[config.mk]
export PLATFORM = asap7
export DESIGN_NAME = sdram_arbiter_flat
export DESIGN_NICKNAME = d
export VERILOG_FILES = /design/src/rtl/sdram_arbiter_if.sv /design/src/rtl/sdram_arbiter.sv /design/src/flat_wrapper.sv
export SDC_FILE = /design/constraint.sdc
export NUM_CORES = 1
export LEC_CHECK = 0
export ABC_AREA = 1
export BUFFER_PORTS_ARGS = -buffer_cell BUFx3_ASAP7_75t_R
export CAP_MARGIN = 20
export CORE_ASPECT_RATIO = 2
export CORE_MARGIN = 1
export CORE_UTILIZATION = 48
export CORNER = TC
export CTS_BUF_LIST = BUFx8_ASAP7_75t_R
export CTS_CLUSTER_SIZE = 40
export DETAILED_ROUTE_END_ITERATION = 6
export GPL_TIMING_DRIVEN = 0
export PLACE_DENSITY = 0.92
export SKIP_CTS_REPAIR_TIMING = 1
export SLEW_MARGIN = 15
export SYNTH_ARGS = -nofsm -noshare
export SYNTH_HDL_FRONTEND = slang
export SYNTH_SLANG_ARGS = --single-unit
export TNS_END_PERCENT = 10
[constraint.sdc]
# times in ps, capacitances in fF
create_clock -name clk -period 320 [get_ports clk]
set_clock_uncertainty 10 [all_clocks]
set_input_delay 80 -clock clk [delete_from_list [all_inputs] [get_ports clk]]
set_output_delay 80 -clock clk [all_outputs]
set_load 0.5 [all_outputs]
[src/rtl/sdram_arbiter_if.sv]
// Bus bundle between the two requesters (m0 fetch, m1 load/store), the arbiter and the sdram controller.
// The master modport is the arbiter's view; slave is the requester/sdram side.
interface sdram_arbiter_if;
  localparam int unsigned ADDR_W = 33;
  localparam int unsigned DATA_W = 32;
  localparam int unsigned SIZE_W = 2;

  logic              m0_req;
  logic              m0_rw;
  logic [ADDR_W-1:0] m0_addr;
  logic [DATA_W-1:0] m0_wdata;
  logic [SIZE_W-1:0] m0_size;
  logic              m0_ack;
  logic              m0_err;
  logic [DATA_W-1:0] m0_rdata;

  logic              m1_req;
  logic              m1_rw;
  logic [ADDR_W-1:0] m1_addr;
  logic [DATA_W-1:0] m1_wdata;
  logic [SIZE_W-1:0] m1_size;
  logic              m1_ack;
  logic              m1_err;
  logic [DATA_W-1:0] m1_rdata;

  logic              sd_rw_req;
  logic              sd_rw;
  logic [ADDR_W-1:0] sd_address;
  logic [DATA_W-1:0] sd_write_data;
  logic [SIZE_W-1:0] sd_size;
  logic [DATA_W-1:0] sd_read_data;
  logic              sd_data_valid;

  modport master (
    input  m0_req, m0_rw, m0_addr, m0_wdata, m0_size,
    output m0_ack, m0_err, m0_rdata,
    input  m1_req, m1_rw, m1_addr, m1_wdata, m1_size,
    output m1_ack, m1_err, m1_rdata,
    output sd_rw_req, sd_rw, sd_address, sd_write_data, sd_size,
    input  sd_read_data, sd_data_valid
  );

  modport slave (
    output m0_req, m0_rw, m0_addr, m0_wdata, m0_size,
    input  m0_ack, m0_err, m0_rdata,
    output m1_req, m1_rw, m1_addr, m1_wdata, m1_size,
    input  m1_ack, m1_err, m1_rdata,
    input  sd_rw_req, sd_rw, sd_address, sd_write_data, sd_size,
    output sd_read_data, sd_data_valid
  );
endinterface

[src/rtl/sdram_arbiter.sv]
// Two-port arbiter/sequencer sharing the sdram controller's single rw_req port.
// Default: fixed m1>m0 priority. Define SDRAM_ARB_RR_EN for round-robin on simultaneous requests.
module sdram_arbiter #(
  parameter logic [32:0] SDRAM_BASE = 33'h2FFFF,
  parameter logic [15:0] TIMEOUT    = 16'd4096
) (
  input  logic            clk,
  input  logic            reset,
  sdram_arbiter_if.master bus,
  output logic            busy
);
  localparam int unsigned ADDR_W = 33;
  localparam int unsigned DATA_W = 32;
  localparam int unsigned SIZE_W = 2;
  localparam int unsigned CNT_W  = 16;

  typedef enum logic [2:0] {S_IDLE, S_GRANT, S_WAIT, S_DONE, S_HOLDOFF} state_t;

  state_t            state_q, state_d;
  logic              winner_q, winner_d;  // 0 = m0, 1 = m1
  logic              err_q, err_d;
  logic [CNT_W-1:0]  cnt_q, cnt_d;
  logic              sd_rw_req_q, sd_rw_req_d;
  logic              sd_rw_q, sd_rw_d;
  logic [ADDR_W-1:0] sd_addr_q, sd_addr_d;
  logic [DATA_W-1:0] sd_wdata_q, sd_wdata_d;
  logic [SIZE_W-1:0] sd_size_q, sd_size_d;
  logic              m0_ack_q, m0_ack_d, m1_ack_q, m1_ack_d;
  logic              m0_err_q, m0_err_d, m1_err_q, m1_err_d;
  logic [DATA_W-1:0] m0_rdata_q, m0_rdata_d, m1_rdata_q, m1_rdata_d;
  logic              busy_d;
  logic              pick;
  logic              fin;
  logic              fin_err;
  logic [ADDR_W-1:0] req_addr;
`ifdef SDRAM_ARB_RR_EN
  logic              last_grant_q, last_grant_d;
`endif

  // Next-state and registered-output logic.
  always_comb begin
    state_d     = state_q;
    winner_d    = winner_q;
    err_d       = err_q;
    cnt_d       = cnt_q;
    sd_rw_req_d = sd_rw_req_q;
    sd_rw_d     = sd_rw_q;
    sd_addr_d   = sd_addr_q;
    sd_wdata_d  = sd_wdata_q;
    sd_size_d   = sd_size_q;
    m0_ack_d    = 1'b0;
    m1_ack_d    = 1'b0;
    m0_err_d    = 1'b0;
    m1_err_d    = 1'b0;
    m0_rdata_d  = m0_rdata_q;
    m1_rdata_d  = m1_rdata_q;
    fin         = 1'b0;
    fin_err     = 1'b0;
    req_addr    = '0;
`ifdef SDRAM_ARB_RR_EN
    last_grant_d = last_grant_q;
    pick         = bus.m1_req && (!bus.m0_req || !last_grant_q);
`else
    pick         = bus.m1_req;
`endif

    unique case (state_q)
      S_IDLE: begin
        if (bus.m0_req || bus.m1_req) begin
          winner_d   = pick;
          req_addr   = pick ? bus.m1_addr  : bus.m0_addr;
          sd_rw_d    = pick ? bus.m1_rw    : bus.m0_rw;
          sd_wdata_d = pick ? bus.m1_wdata : bus.m0_wdata;
          sd_size_d  = pick ? bus.m1_size  : bus.m0_size;
          sd_addr_d  = req_addr;
          // Out-of-window requests never reach the sdram.
          if ((req_addr < SDRAM_BASE) || req_addr[31]) begin
            state_d = S_DONE;
            err_d   = 1'b1;
            fin     = 1'b1;
            fin_err = 1'b1;
          end else begin
            state_d     = S_GRANT;
            err_d       = 1'b0;
            sd_rw_req_d = 1'b1;
          end
        end
      end
      S_GRANT: begin
        cnt_d   = '0;
        state_d = S_WAIT;
`ifdef SDRAM_ARB_RR_EN
        last_grant_d = winner_q;
`endif
      end
      S_WAIT: begin
        if (bus.sd_data_valid) begin
          sd_rw_req_d = 1'b0;
          state_d     = S_DONE;
          err_d       = 1'b0;
          fin         = 1'b1;
          if (!sd_rw_q) begin
            if (winner_q) m1_rdata_d = bus.sd_read_data;
            else          m0_rdata_d = bus.sd_read_data;
          end
        end else if (cnt_q >= (TIMEOUT - 16'd1)) begin
          sd_rw_req_d = 1'b0;
          state_d     = S_DONE;
          err_d       = 1'b1;
          fin         = 1'b1;
          fin_err     = 1'b1;
        end else if (cnt_q != '1) begin
          cnt_d = cnt_q + CNT_W'(1);
        end
      end
      S_DONE: begin
        state_d = S_HOLDOFF;
`ifdef SDRAM_ARB_RR_EN
        if (err_q) last_grant_d = winner_q;
`endif
      end
      S_HOLDOFF: state_d = S_IDLE;
      default:   state_d = S_IDLE;
    endcase

    if (fin) begin
      m0_ack_d = !winner_d;
      m1_ack_d = winner_d;
      m0_err_d = fin_err && !winner_d;
      m1_err_d = fin_err && winner_d;
    end
    busy_d = (state_d != S_IDLE);
  end

  always_ff @(posedge clk or negedge reset) begin
    if (!reset) begin
      state_q     <= S_IDLE;
      winner_q    <= 1'b0;
      err_q       <= 1'b0;
      cnt_q       <= '0;
      sd_rw_req_q <= 1'b0;
      sd_rw_q     <= 1'b0;
      sd_addr_q   <= '0;
      sd_wdata_q  <= '0;
      sd_size_q   <= '0;
      m0_ack_q    <= 1'b0;
      m1_ack_q    <= 1'b0;
      m0_err_q    <= 1'b0;
      m1_err_q    <= 1'b0;
      m0_rdata_q  <= '0;
      m1_rdata_q  <= '0;
      busy        <= 1'b0;
`ifdef SDRAM_ARB_RR_EN
      last_grant_q <= 1'b1;
`endif
    end else begin
      state_q     <= state_d;
      winner_q    <= winner_d;
      err_q       <= err_d;
      cnt_q       <= cnt_d;
      sd_rw_req_q <= sd_rw_req_d;
      sd_rw_q     <= sd_rw_d;
      sd_addr_q   <= sd_addr_d;
      sd_wdata_q  <= sd_wdata_d;
      sd_size_q   <= sd_size_d;
      m0_ack_q    <= m0_ack_d;
      m1_ack_q    <= m1_ack_d;
      m0_err_q    <= m0_err_d;
      m1_err_q    <= m1_err_d;
      m0_rdata_q  <= m0_rdata_d;
      m1_rdata_q  <= m1_rdata_d;
      busy        <= busy_d;
`ifdef SDRAM_ARB_RR_EN
      last_grant_q <= last_grant_d;
`endif
    end
  end

  assign bus.sd_rw_req     = sd_rw_req_q;
  assign bus.sd_rw         = sd_rw_q;
  assign bus.sd_address    = sd_addr_q;
  assign bus.sd_write_data = sd_wdata_q;
  assign bus.sd_size       = sd_size_q;
  assign bus.m0_ack        = m0_ack_q;
  assign bus.m1_ack        = m1_ack_q;
  assign bus.m0_err        = m0_err_q;
  assign bus.m1_err        = m1_err_q;
  assign bus.m0_rdata      = m0_rdata_q;
  assign bus.m1_rdata      = m1_rdata_q;
endmodule

[src/flat_wrapper.sv]
// flat-port wrapper written by rule: the top's interface ports become plain ports
module sdram_arbiter_flat 
#(
  parameter logic [32:0] SDRAM_BASE = 33'h2FFFF,
  parameter logic [15:0] TIMEOUT    = 16'd4096
)
  (clk, reset, busy, bus_m0_req, bus_m0_rw, bus_m0_addr, bus_m0_wdata, bus_m0_size, bus_m0_ack, bus_m0_err, bus_m0_rdata, bus_m1_req, bus_m1_rw, bus_m1_addr, bus_m1_wdata, bus_m1_size, bus_m1_ack, bus_m1_err, bus_m1_rdata, bus_sd_rw_req, bus_sd_rw, bus_sd_address, bus_sd_write_data, bus_sd_size, bus_sd_read_data, bus_sd_data_valid);
  sdram_arbiter_if bus_i ();
  input  logic clk;
  input  logic reset;
  output logic busy;
  input wire logic [$bits(bus_i.m0_req)-1:0] bus_m0_req;
  input wire logic [$bits(bus_i.m0_rw)-1:0] bus_m0_rw;
  input wire logic [$bits(bus_i.m0_addr)-1:0] bus_m0_addr;
  input wire logic [$bits(bus_i.m0_wdata)-1:0] bus_m0_wdata;
  input wire logic [$bits(bus_i.m0_size)-1:0] bus_m0_size;
  output wire logic [$bits(bus_i.m0_ack)-1:0] bus_m0_ack;
  output wire logic [$bits(bus_i.m0_err)-1:0] bus_m0_err;
  output wire logic [$bits(bus_i.m0_rdata)-1:0] bus_m0_rdata;
  input wire logic [$bits(bus_i.m1_req)-1:0] bus_m1_req;
  input wire logic [$bits(bus_i.m1_rw)-1:0] bus_m1_rw;
  input wire logic [$bits(bus_i.m1_addr)-1:0] bus_m1_addr;
  input wire logic [$bits(bus_i.m1_wdata)-1:0] bus_m1_wdata;
  input wire logic [$bits(bus_i.m1_size)-1:0] bus_m1_size;
  output wire logic [$bits(bus_i.m1_ack)-1:0] bus_m1_ack;
  output wire logic [$bits(bus_i.m1_err)-1:0] bus_m1_err;
  output wire logic [$bits(bus_i.m1_rdata)-1:0] bus_m1_rdata;
  output wire logic [$bits(bus_i.sd_rw_req)-1:0] bus_sd_rw_req;
  output wire logic [$bits(bus_i.sd_rw)-1:0] bus_sd_rw;
  output wire logic [$bits(bus_i.sd_address)-1:0] bus_sd_address;
  output wire logic [$bits(bus_i.sd_write_data)-1:0] bus_sd_write_data;
  output wire logic [$bits(bus_i.sd_size)-1:0] bus_sd_size;
  input wire logic [$bits(bus_i.sd_read_data)-1:0] bus_sd_read_data;
  input wire logic [$bits(bus_i.sd_data_valid)-1:0] bus_sd_data_valid;
  assign bus_i.m0_req = bus_m0_req;
  assign bus_i.m0_rw = bus_m0_rw;
  assign bus_i.m0_addr = bus_m0_addr;
  assign bus_i.m0_wdata = bus_m0_wdata;
  assign bus_i.m0_size = bus_m0_size;
  assign bus_m0_ack = bus_i.m0_ack;
  assign bus_m0_err = bus_i.m0_err;
  assign bus_m0_rdata = bus_i.m0_rdata;
  assign bus_i.m1_req = bus_m1_req;
  assign bus_i.m1_rw = bus_m1_rw;
  assign bus_i.m1_addr = bus_m1_addr;
  assign bus_i.m1_wdata = bus_m1_wdata;
  assign bus_i.m1_size = bus_m1_size;
  assign bus_m1_ack = bus_i.m1_ack;
  assign bus_m1_err = bus_i.m1_err;
  assign bus_m1_rdata = bus_i.m1_rdata;
  assign bus_sd_rw_req = bus_i.sd_rw_req;
  assign bus_sd_rw = bus_i.sd_rw;
  assign bus_sd_address = bus_i.sd_address;
  assign bus_sd_write_data = bus_i.sd_write_data;
  assign bus_sd_size = bus_i.sd_size;
  assign bus_i.sd_read_data = bus_sd_read_data;
  assign bus_i.sd_data_valid = bus_sd_data_valid;
  sdram_arbiter #(.SDRAM_BASE(SDRAM_BASE), .TIMEOUT(TIMEOUT)) u_core (.clk(clk), .reset(reset), .bus(bus_i), .busy(busy));
endmodule
## Yosys cells after proc, flatten, opt, wreduce, memory -nomap -nowiden

Cells that the tools add are included.

- $add $sub $neg: 1
- $mul: 0
- Divide/modulo/power cells: 0
- Order comparisons: 2
- Equality and inequality tests: 10
- Shift-type cells: 0
- Mux-type cells: 31
- Bitwise operators: 2
- Reductions and logical operators: 14

Operators with widths:

| operator | number |
|---|---|
| 16-bit two-way mux | 3 |
| 33-bit by 18-bit < comparator with 1-bit output, second input constant | 1 |
| 33-bit two-way mux | 1 |
| 32-bit two-way mux | 1 |
| 16-bit one-hot mux with 2 select lines | 1 |
| 16-bit by 1-bit adder with 16-bit output, second input constant | 1 |
| 16-bit by 12-bit >= comparator with 1-bit output, second input constant | 1 |
| 1-bit two-way mux | 16 |
| 16-bit != test, second input constant | 1 |
| 4-bit AND reduction | 4 |
| 3-bit one-hot mux with 4 select lines | 1 |
| 3-bit two-way mux | 3 |
| 3-bit by 2-bit equality test with 1-bit output, second input constant | 2 |
| 2-bit != test, second input constant | 3 |
| 1-bit one-hot mux with 2 select lines | 3 |
| 2-bit two-way mux | 2 |
| 2-bit by 1-bit != test with 1-bit output, second input constant | 2 |
| 2-bit nonzero test | 2 |
| 3-bit by 1-bit equality test with 1-bit output, second input constant | 1 |
| 3-bit zero test | 1 |
| 3-bit by 2-bit != test with 1-bit output, second input constant | 1 |
| 3-bit nonzero test | 1 |
| 1-bit logical AND | 2 |
| 1-bit logical OR | 2 |
| 3 further kinds | 4 |

- Register bits: 158
- Latch bits: 0
- Memory bits (writable): 0
- ROM bits: 0
- Input port bits: 173
- Output and inout port bits: 138
- Word-level logic and storage cells: 75
- Memories: 0

## Longest topological paths before layout

Gate-level depths: netlist of run 1.

- Depth in word-level cells: 8
- Depth in mapped cells: 11

## Worst setup path after synthesis of run 1

No wires, ideal clock.

- Path kind: reg2reg
- Start point: reg u_core.cnt_q[0]
- End point: reg u_core.cnt_q[10]
- Data arrival time: 283.9 ps
- Slack: -2.5 ps
- Stages on the path, launching flop included: 11
- Buffers on the path: 1
- Cells stage by stage: DFFASRHQNx1 > NOR2x2 > NAND2x2 > NOR2x2 > NAND2x2 > NOR2x2 > AOI21x1 > AND3x1 > BUFx3 > NAND2x1 > OAI21x1

- Longest elaborated chain between the ends: 5

Ends and longest elaborated chain:

| what | RTL line | RTL |
|---|---|---|
| start, declared | sdram_arbiter.sv:22 | `logic [CNT_W-1:0] cnt_q, cnt_d;` |
| start signal, assigned | sdram_arbiter.sv:160 | `cnt_q <= cnt_d;` |
| 16-bit by 1-bit adder with 16-bit output | sdram_arbiter.sv:113 | `cnt_d = cnt_q + CNT_W'(1);` |
| 16-bit two-way mux | sdram_arbiter.sv:112 | `end else if (cnt_q != '1) begin` |
| 16-bit two-way mux | sdram_arbiter.sv:106 | `end else if (cnt_q >= (TIMEOUT - 16'd1)) begin` |
| 16-bit two-way mux | sdram_arbiter.sv:97 | `if (bus.sd_data_valid) begin` |
| 16-bit one-hot mux with 2 select lines | sdram_arbiter.sv:67 | `unique case (state_q)` |

Parallel ways exist; a longest one is shown, timed or not. The select of a mux whose other input is x is not followed.
A chain may end at the register's enable or synchronous reset.

## Worst setup path in the final report of run 1

- Start point: reg u_core.cnt_q[3]
- End point: reg u_core.cnt_q[9]

Same word-level chain as after synthesis.

==> metrics.cfg, run 1 <==
[die]
num_rows = 82
die_area_um2 = 323
die_w_um = 13.2
coreArea_um2 = 247
die_h_um = 24.4
pin_count = 311
initial_core_util_pct = 48.8

[cts]
cts_buffers = 17
clk_pin_slew_worst_paths_ps = 18
clockBufferDepth = 2
htree_levels = 4
clock-root-buffer = BUFx8
cts_tree = built
clk_latency_ps = 64
cts.sinks = 158

[critical_path]
cp.required_ps = 353
rr_worst_depth = 9
crit_chain = OR3x1 > NOR2x2 > NAND2x2 > NOR2x2 > AOI21x1 > AOI21x1 > NOR2x2 > BUFx12f > OAI21x1
worstPathMaxFanout = 5
critical_path_arrival_ps = 353
regToRegStartpoint = u_core.cnt_q[3]
path_class = reg2reg
worstReg2RegEnd = u_core.cnt_q[9]
cp-start-kind = flop
cp_slowest_cell = DFFASRHQNx1
reg2reg_slack_ps = -0.2
slowest_delay_ps = 72
critPathCaptureType = flop
cp_common_cell = NOR2x2

[sta]
maxSlewHeadroom_pct = 67.8
worst_slew_pin_slew_ps = 103
min_period_over_period_pct = 100
final.min_clock_period_ps = 320
setup_violations = 1
rsz0062_at_grt = yes
max_freq_mhz = 3120
finalMaxSlewViolations = 0
final_hold_viol_count = 0
fin_ws_ps = -0.215

[grt]
grt_max_degree = 64
track_usage_pct = 11.3
grt_pass1_vias = 9325
grt_overflow_total = 0
grt_pass1_wl_um = 4610

[placed_design]
numPortBuffers = 310
gp_congestion = 0.578
placement.cell_area_um2 = 161
dpl.hpwl_um = 2480
place_worst_setup_slack_ps = -35.7

[drt]
drc = 0
vias_per_cell = 5.81
dr_wl_m3_um = 1560
first_pass_iters = 3
m4_length_um = 424
wl_per_cell_um = 1.85
wirelength_m2_um = 854
ant_nets = 0
vias = 9382
drtIter0Drc = 134
detail_route.wirelength_um = 2990

[layout]
mostFrequentLayoutCell = BUFx3
antenna_cells = 0
fin_util_pct = 67.2
final_area_um2 = 166
final_cell_mix = 332 x BUFx3, 216 x INVx1, 169 x AO21x1, 158 x DFFASRHQNx1, 158 x TIEHIx1
n_fill_cell = 1219
layout-drive-gt1-share_pct = 36.4
area_delta_synth_final_pct = 37.5
finalNetCount = 1611

[run]
cap_violations = 0

[logic_synthesis]
synth_top_area_cell = DFFASRHQNx1
synthArstFlopShare_pct = 100
synth_ff_type = DFFASRHQNx1
avgSynthCellArea_um2 = 0.129
synth_area_um2 = 121
synth_seq_cells = 158
synth_cell_types = 24
yosys_warnings = 1
synth_top_area_share_pct = 49.6
ys_seq_area_share_pct = 49.6
syn_inst = 934
synth_area_leaders = DFFASRHQNx1 50%, AO21x1 12%, INVx1 7.8%

[status]
violations = setup timing
outcome = finished, violations left

[power]
vdd_drop_max_uv = 10700
powerDensity_mw_per_mm2 = 16600
p_leak_nw = 123

[hold_path]
min_path_type = in2async

[report_power, final]
group | leakage [nW] | switching [W] | internal [W]
Combinational | 91.8 | 0.000630 | 0.000764
Clock | 5.06 | 0.000214 | 0.000195
Sequential | 26.0 | 0.0000771 | 0.000885
Total | 123 | 0.000921 | 0.00184
[critical path, delay by kind of cell, from the launching register on]
kind	cells	cell delay, ps
AO/OA/AOI/OAI	3	61
buffers and inverters	1	26
flip-flops	1	72
AND/OR/NAND/NOR	5	126
[registers in the layout (all words and copies together) (netlist names), 2 cells and up]
signal and cells:
u_core.bus.sd_write_data 32, u_core.bus.sd_size 2, u_core.bus.m1_rdata 32, u_core.cnt_q 16, u_core.bus.m0_rdata 32, u_core.bus.sd_address 33, u_core.state_q 3
[per-stage QoR]
stage / setup TNS [ps] / hold slack, ps / std cells / power, W
2_1_floorplan: 0 / 44.8 / 1091 / 0.00180
3_3_place_gp: -551 / 46.5 / 1565 / 0.00231
3_5_place_dp: -712 / 47.9 / 1567 / 0.00234
4_1_cts: -233 / 14.2 / 1598 / 0.00275
5_1_grt: -99.2 / 10.6 / 1614 / 0.00287
6_report: -0.215 / 11.8 / 1614 / 0.00277
[worst max path at each step]
stage / from / to
6_report: u_core.cnt_q[3] / u_core.cnt_q[9]
4_1_cts: u_core.state_q[2] / u_core.busy
3_3_place_gp: bus_m1_req / u_core.busy
3_5_place_dp: bus_m1_req / u_core.bus.m0_ack
2_1_floorplan: u_core.cnt_q[0] / u_core.cnt_q[10]
5_1_grt: u_core.cnt_q[3] / u_core.cnt_q[9]
[final cells by class]
type                    count  area [um2]  share of cell area [%]
clock buffers              17        2.97                    1.79
flip-flops and latches    158        59.9                    36.0
repair buffers            328        29.5                    17.7
well taps                 164        4.78                    2.88
plain buffers              44        3.89                    2.34
clock inverters            14       0.977                   0.588
multi-input cells         515        47.8                    28.8
tie cells                 158        6.91                    4.16
inverters                 216        9.49                    5.71
[Yosys cell counts (6+ instances only)]
| cell | number |
|---|---|
| DFFASRHQNx1 | 158 |
| NAND2x1 | 61 |
| AOI21x1 | 15 |
| AND2x2 | 103 |
| AND3x1 | 6 |
| OAI21x1 | 39 |
| BUFx2 | 32 |
| XOR2x2 | 7 |
| OR3x1 | 6 |
| BUFx3 | 9 |
| AO21x1 | 170 |
| INVx1 | 215 |
| NOR2x1 | 93 |
[logic make-up after synthesis]
logic type | after synthesis | share of synthesized area [%]
and+or+nand+nor | 277 | 20.4
buffers and inverters | 260 | 10.9
other | 1 | 0.0362
AOI/OAI and AO/OA | 230 | 18.1
xor gates and xnor gates | 8 | 1.06
DFF | 158 | 49.6
[per-layer routing]
metal / global-route usage (%) / part of all wire (%) / vias to the layer above
M4: 6.60 / 14 / 127
M1: - / - / 3647
M5: 4.00 / 5.1 / 0
M2: 19.8 / 29 / 4914
M6: 0 / 0 / 0
M7: 0 / 0 / -
M3: 25.0 / 52 / 694
(Power assumes the default switching activity.)
==> run 2, diff against run 1 <==
--- a/config.mk
+++ b/config.mk
@@ -5,7 +5,7 @@
 export SDC_FILE = /design/constraint.sdc
 export NUM_CORES = 1
 export LEC_CHECK = 0
-export ABC_AREA = 1
+export ABC_AREA = 0
 export BUFFER_PORTS_ARGS = -buffer_cell BUFx3_ASAP7_75t_R
 export CAP_MARGIN = 20
 export CORE_ASPECT_RATIO = 2
==> run 2 against run 1 <==
Compared with the run above: the flow now finishes without violations; clock power increased by 9.0%; sequential power increased by 24%; register-to-register slack improved by 10 ps; sequential share of layout area increased by 0.54 points; critical endpoint is now u_core.bus.m1_rdata[0]; die area decreased by 0.97%; wire length increased by 9.0%; area after synthesis decreased by 1.1%; synthesized cell count decreased by 5.7%; non-clock buffer count decreased by 9; fmax increased by 3.3%.
==> metrics.cfg, run 2 <==
[logic_synthesis]
synth_ff_type = DFFASRHQNx1
syn_inst = 881
synthArstFlopShare_pct = 100
ys_seq_area_share_pct = 50.1
synth_seq_cells = 158
synth_top_area_cell = DFFASRHQNx1
synth_cell_types = 37
yosysMostFrequentCell = INVx1
yosys_warnings = 1
synth_common_cells = 221 x INVx1, 158 x DFFASRHQNx1, 79 x AO21x1
avgSynthCellArea_um2 = 0.136
synth_area_um2 = 120
synth_top_area_share_pct = 50.1
synth_area_leaders = DFFASRHQNx1 50%, INVx1 8.1%, AOI21x1 7.2%

[cts]
cts_tree = built
cts.sinks = 158
htree_levels = 4
clk_pin_slew_worst_paths_ps = 19
clock-root-buffer = BUFx8
clk_latency_ps = 64
clockBufferDepth = 2
cts_buffers = 17

[hold_path]
min_path_type = in2async

[grt]
grt_max_degree = 66
grt_pass1_vias = 9541
grt_pass1_wl_um = 5030
track_usage_pct = 12.6
grt_overflow_total = 0

[critical_path]
cp.required_ps = 356
path_class = reg2reg
worstPathMaxFanout = 10
rr_worst_depth = 7
cp-start-kind = flop
critical_path_arrival_ps = 346
critPathCaptureType = flop

[layout]
area_delta_synth_final_pct = 37.0
finalNetCount = 1541
layout-drive-gt1-share_pct = 35.8
fin_cells = 1545
final_cell_mix = 322 x BUFx3, 221 x INVx1, 158 x DFFASRHQNx1, 158 x TIEHIx1, 79 x AO21x1
mostFrequentLayoutCell = BUFx3
antenna_cells = 0
largest_reg_flops = 33

[sta]
max_freq_mhz = 3220
finalMaxSlewViolations = 0
worst_slew_pin_slew_ps = 130
fin_ws_ps = 9.87
setup_violations = 0
min_period_over_period_pct = 96.9
final.min_clock_period_ps = 310
rsz0062_at_grt = yes
final_hold_viol_count = 0
maxSlewHeadroom_pct = 59.3

[die]
initial_core_util_pct = 48.5
die_area_um2 = 320
num_rows = 82
die_h_um = 24.3
pin_count = 311
die_w_um = 13.2
coreArea_um2 = 246

[placed_design]
gp_congestion = 0.586
dpl.hpwl_um = 2650
dp.cells = 1513
place_worst_setup_slack_ps = -11.4
numPortBuffers = 309

[power]
p_leak_nw = 117
vdd_drop_max_uv = 12500
powerDensity_mw_per_mm2 = 18500

[drt]
dr_wl_m3_um = 1680
wirelength_m2_um = 924
first_pass_iters = 4
detail_route.wirelength_um = 3260
wl_per_cell_um = 2.11
ant_nets = 0
vias_per_cell = 6.32
vias = 9759
drc = 0
m4_length_um = 441
drtIter0Drc = 215

[run]
cap_violations = 0

[status]
outcome = finished clean

-- run 2: cell families after synthesis --
logic type,Yosys count,share of synthesized area (%)
xor gates and xnor gates,1,0.134
AOI/OAI and AO/OA,249,22.9
buffers and inverters,274,11.7
other,1,0.0366
DFF,158,50.1
and+or+nand+nor,198,15.1
-- run 2: path summary, 6_finish.rpt --
check / to / slack [ps] / start
min: u_core.bus.sd_write_data[11] / 10 / reset
max in group asynchronous: u_core.cnt_q[4] / 162 / reset
max reg2reg: u_core.bus.m1_rdata[0] / 10 / u_core.state_q[2]
min in group clk: u_core.bus.m1_rdata[10] / 24 / bus_sd_read_data[10]
max: u_core.bus.m1_rdata[0] / 10 / u_core.state_q[2]
min reg2reg: u_core.bus.sd_write_data[16] / 47 / u_core.bus.sd_write_data[16]
-- run 2: routing by layer --
layer | up-vias | GRT usage (%) | share of wire, %
M4 | 145 | 6.09 | 14
M2 | 5192 | 23.0 | 28
M1 | 3602 | - | -
M6 | 0 | 0 | 0
M3 | 820 | 26.8 | 52
M7 | - | 0 | 0
M5 | 0 | 5.79 | 6.5
-- run 2: metrics by stage --
stage / utilization (%) / total power [W] / TNS (ps) / cell area (um2) / hold WS [ps]
floorplan: - / 0.00199 / 0 / 126 / 46.0
CTS: 66.5 / 0.00303 / 0 / 164 / 13.4
finish: 66.5 / 0.00302 / 0 / 164 / 9.58
global placement: 64.2 / 0.00256 / -255 / 158 / 47.4
detailed placement: 64.6 / 0.00259 / -311 / 159 / 47.8
global route: 66.5 / 0.00313 / -1.45 / 164 / 9.01
-- run 2: where the power goes --
group	internal [W]	switching (W)	total, W
Clock	0.000219	0.000227	0.000446
Combinational	0.000781	0.000609	0.00139
Sequential	0.000978	0.000209	0.00119
-- run 2: layout make-up --
class	instances	area [um2]
repair buffers	311	27.9
tie cells	158	6.91
inverters	222	9.72
clock buffers	19	3.32
clock inverters	13	1.28
fillers	1165	82.5
plain buffers	52	4.33
multi-input cells	448	45.6
flip-flops and latches	158	59.9
well taps	164	4.78
-- run 2: critical path, cell delays in order, from the launching register on --
cell and delay, ps:
DFFASRHQNx1 78, NAND2x1 40, NOR2x1 29, AND4x1 26
BUFx3 29, BUFx3 35, NAND2x1 17, OA21x2 23
==> run 3, diff against run 2 <==
==> constraint.sdc (replaced) <==
# times in ps, capacitances in fF
create_clock -name clk -period 320 [get_ports clk]
set_clock_uncertainty 10 [all_clocks]
set_input_delay 16 -clock clk [delete_from_list [all_inputs] [get_ports clk]]
set_output_delay 16 -clock clk [all_outputs]
set_load 0.5 [all_outputs]
==> run 3 against run 2 <==
Compared with the run above: the run now ends with hold timing unresolved; via count is 23% higher; clock-buffer cell count stayed put; clock power hardly changed; critical path depth stayed put; fmax is 2.0% lower; largest cell class unchanged; highest routed layer is now M7.
==> metrics.cfg, run 3 (synthesized netlist as in run 2, its figures left out) <==
[power]
vdd_drop_max_uv = 12400
powerDensity_mw_per_mm2 = 17200
p_leak_nw = 139
combPwrFrac_pct = 48.4
internal_power_w = 0.00206
swShare_pct = 35.7
seqPwrFrac_pct = 37.6
clkPwrFrac_pct = 14.0
switchingPower_w = 0.00114
design_power_total_w = 0.00320

[critical_path]
worstPathMaxFanout = 10
critPathCaptureType = flop
cp.required_ps = 357
path_class = reg2reg
cp-start-kind = flop
critical_path_arrival_ps = 353

[cts]
htree_levels = 4
clk_pin_slew_worst_paths_ps = 18
cts_buffers = 17
clockBufferDepth = 2
cts.sinks = 158
clock-root-buffer = BUFx8
clk_latency_ps = 66
cts_tree = built

[status]
outcome = finished, violations left
violations = hold timing

[layout]
area_delta_synth_final_pct = 55.9
largest_reg_flops = 33
antenna_cells = 0
fin_util_pct = 75.7
n_fill_cell = 832
finalNetCount = 1851
final_cell_mix = 345 x BUFx2, 322 x BUFx3, 221 x INVx1, 158 x DFFASRHQNx1, 158 x TIEHIx1
mostFrequentLayoutCell = BUFx2
layout-drive-gt1-share_pct = 47.6
fin_cells = 1855

[placed_design]
dp.cells = 1513
gp_congestion = 0.586
numPortBuffers = 309
dpl.hpwl_um = 2650

[die]
die_w_um = 13.2
num_rows = 82
pin_count = 311
coreArea_um2 = 246
die_h_um = 24.3
initial_core_util_pct = 48.5
die_area_um2 = 320

[drt]
ant_nets = 0
vias = 12035
vias_per_cell = 6.49
drc = 0
drtIter0Drc = 275
detail_route.wirelength_um = 4220
first_pass_iters = 4
wl_per_cell_um = 2.28

[grt]
grt_pass1_wl_um = 5030
grt_pass1_vias = 9541
track_usage_pct = 12.6
grt_max_degree = 66
grt_overflow_total = 0

[sta]
final_hold_viol_count = 30
max_freq_mhz = 3160
hold_slack_ps = -21.8
rsz0062_at_grt = yes
fin_setup_tns_ps = 0
finalMaxSlewViolations = 0
worst_slew_pin_slew_ps = 198
maxSlewHeadroom_pct = 38.2
min_period_over_period_pct = 98.9
setup_violations = 0
final.min_clock_period_ps = 316

[run]
cap_violations = 0

[hold_path]
min_path_type = in2reg

## run 3: changes by cell type in the layout (fill, tap and decap cells not counted), sizes merged
cell,delta
BUF,+310
## run 3: path summary, 6_finish.rpt
path / startpoint / to / slack [ps] / depth (start not counted)
setup reg to reg: u_core.state_q[2] / u_core.bus.m1_rdata[0] / 4 / 7
max in group asynchronous: reset / u_core.bus.sd_write_data[31] / 202 / 5
hold / removal: bus_m0_wdata[29] / u_core.bus.sd_write_data[29] / -22 / 4
setup / recovery: u_core.state_q[2] / u_core.bus.m1_rdata[0] / 4 / 7
hold reg to reg: u_core.bus.sd_write_data[6] / u_core.bus.sd_write_data[6] / 47 / 1
min in group asynchronous: reset / u_core.bus.sd_address[14] / 13 / 5
## run 3: final cells by class
class / instances / area, um2 / share of cell area (%)
buffer: 52 / 4.33 / 2.32
clock buffer: 19 / 3.32 / 1.78
timing repair buffer: 621 / 50.5 / 27.1
inverter: 222 / 9.72 / 5.22
clock inverter: 13 / 1.28 / 0.689
sequential: 158 / 59.9 / 32.1
tap: 164 / 4.78 / 2.57
tie: 158 / 6.91 / 3.71
multi-input combinational: 448 / 45.6 / 24.5
## run 3: per-stage QoR
step | cell area (um2) | worst slack (ps)
final | 186 | 3.57
after global routing | 186 | -5.09
after CTS | 164 | 9.95
after detailed placement | 159 | 9.99
after global placement | 158 | 13.4
after floorplan | 126 | 45.0
## run 3: power by group through the flow
stage | Combinational, W | Clock [W] | Sequential, W
after floorplan | 0.000817 | 0 | 0.00117
after global placement | 0.00136 | 0 | 0.00119
after detailed placement | 0.00139 | 0 | 0.00120
after CTS | 0.00140 | 0.000449 | 0.00119
after global routing | 0.00161 | 0.000470 | 0.00121
final | 0.00155 | 0.000449 | 0.00120
## run 3: per-layer routing
metal  up-vias  track usage [%]  wire (um)
M1        4222                -          -
M2        6254             23.0       1090
M3        1328             26.8       2260
M4         223             6.09        587
M5           4             5.79        269
M6           4                0          2
M7           -                0          6
## run 3: worst max-delay path, cell delays in order, from the launching register on
cell and delay (ps):
DFFASRHQNx1 77, NAND2x1 40, NOR2x1 29, AND4x1 27, BUFx3 29, BUFx3 36, NAND2x1 19, OA21x2 25
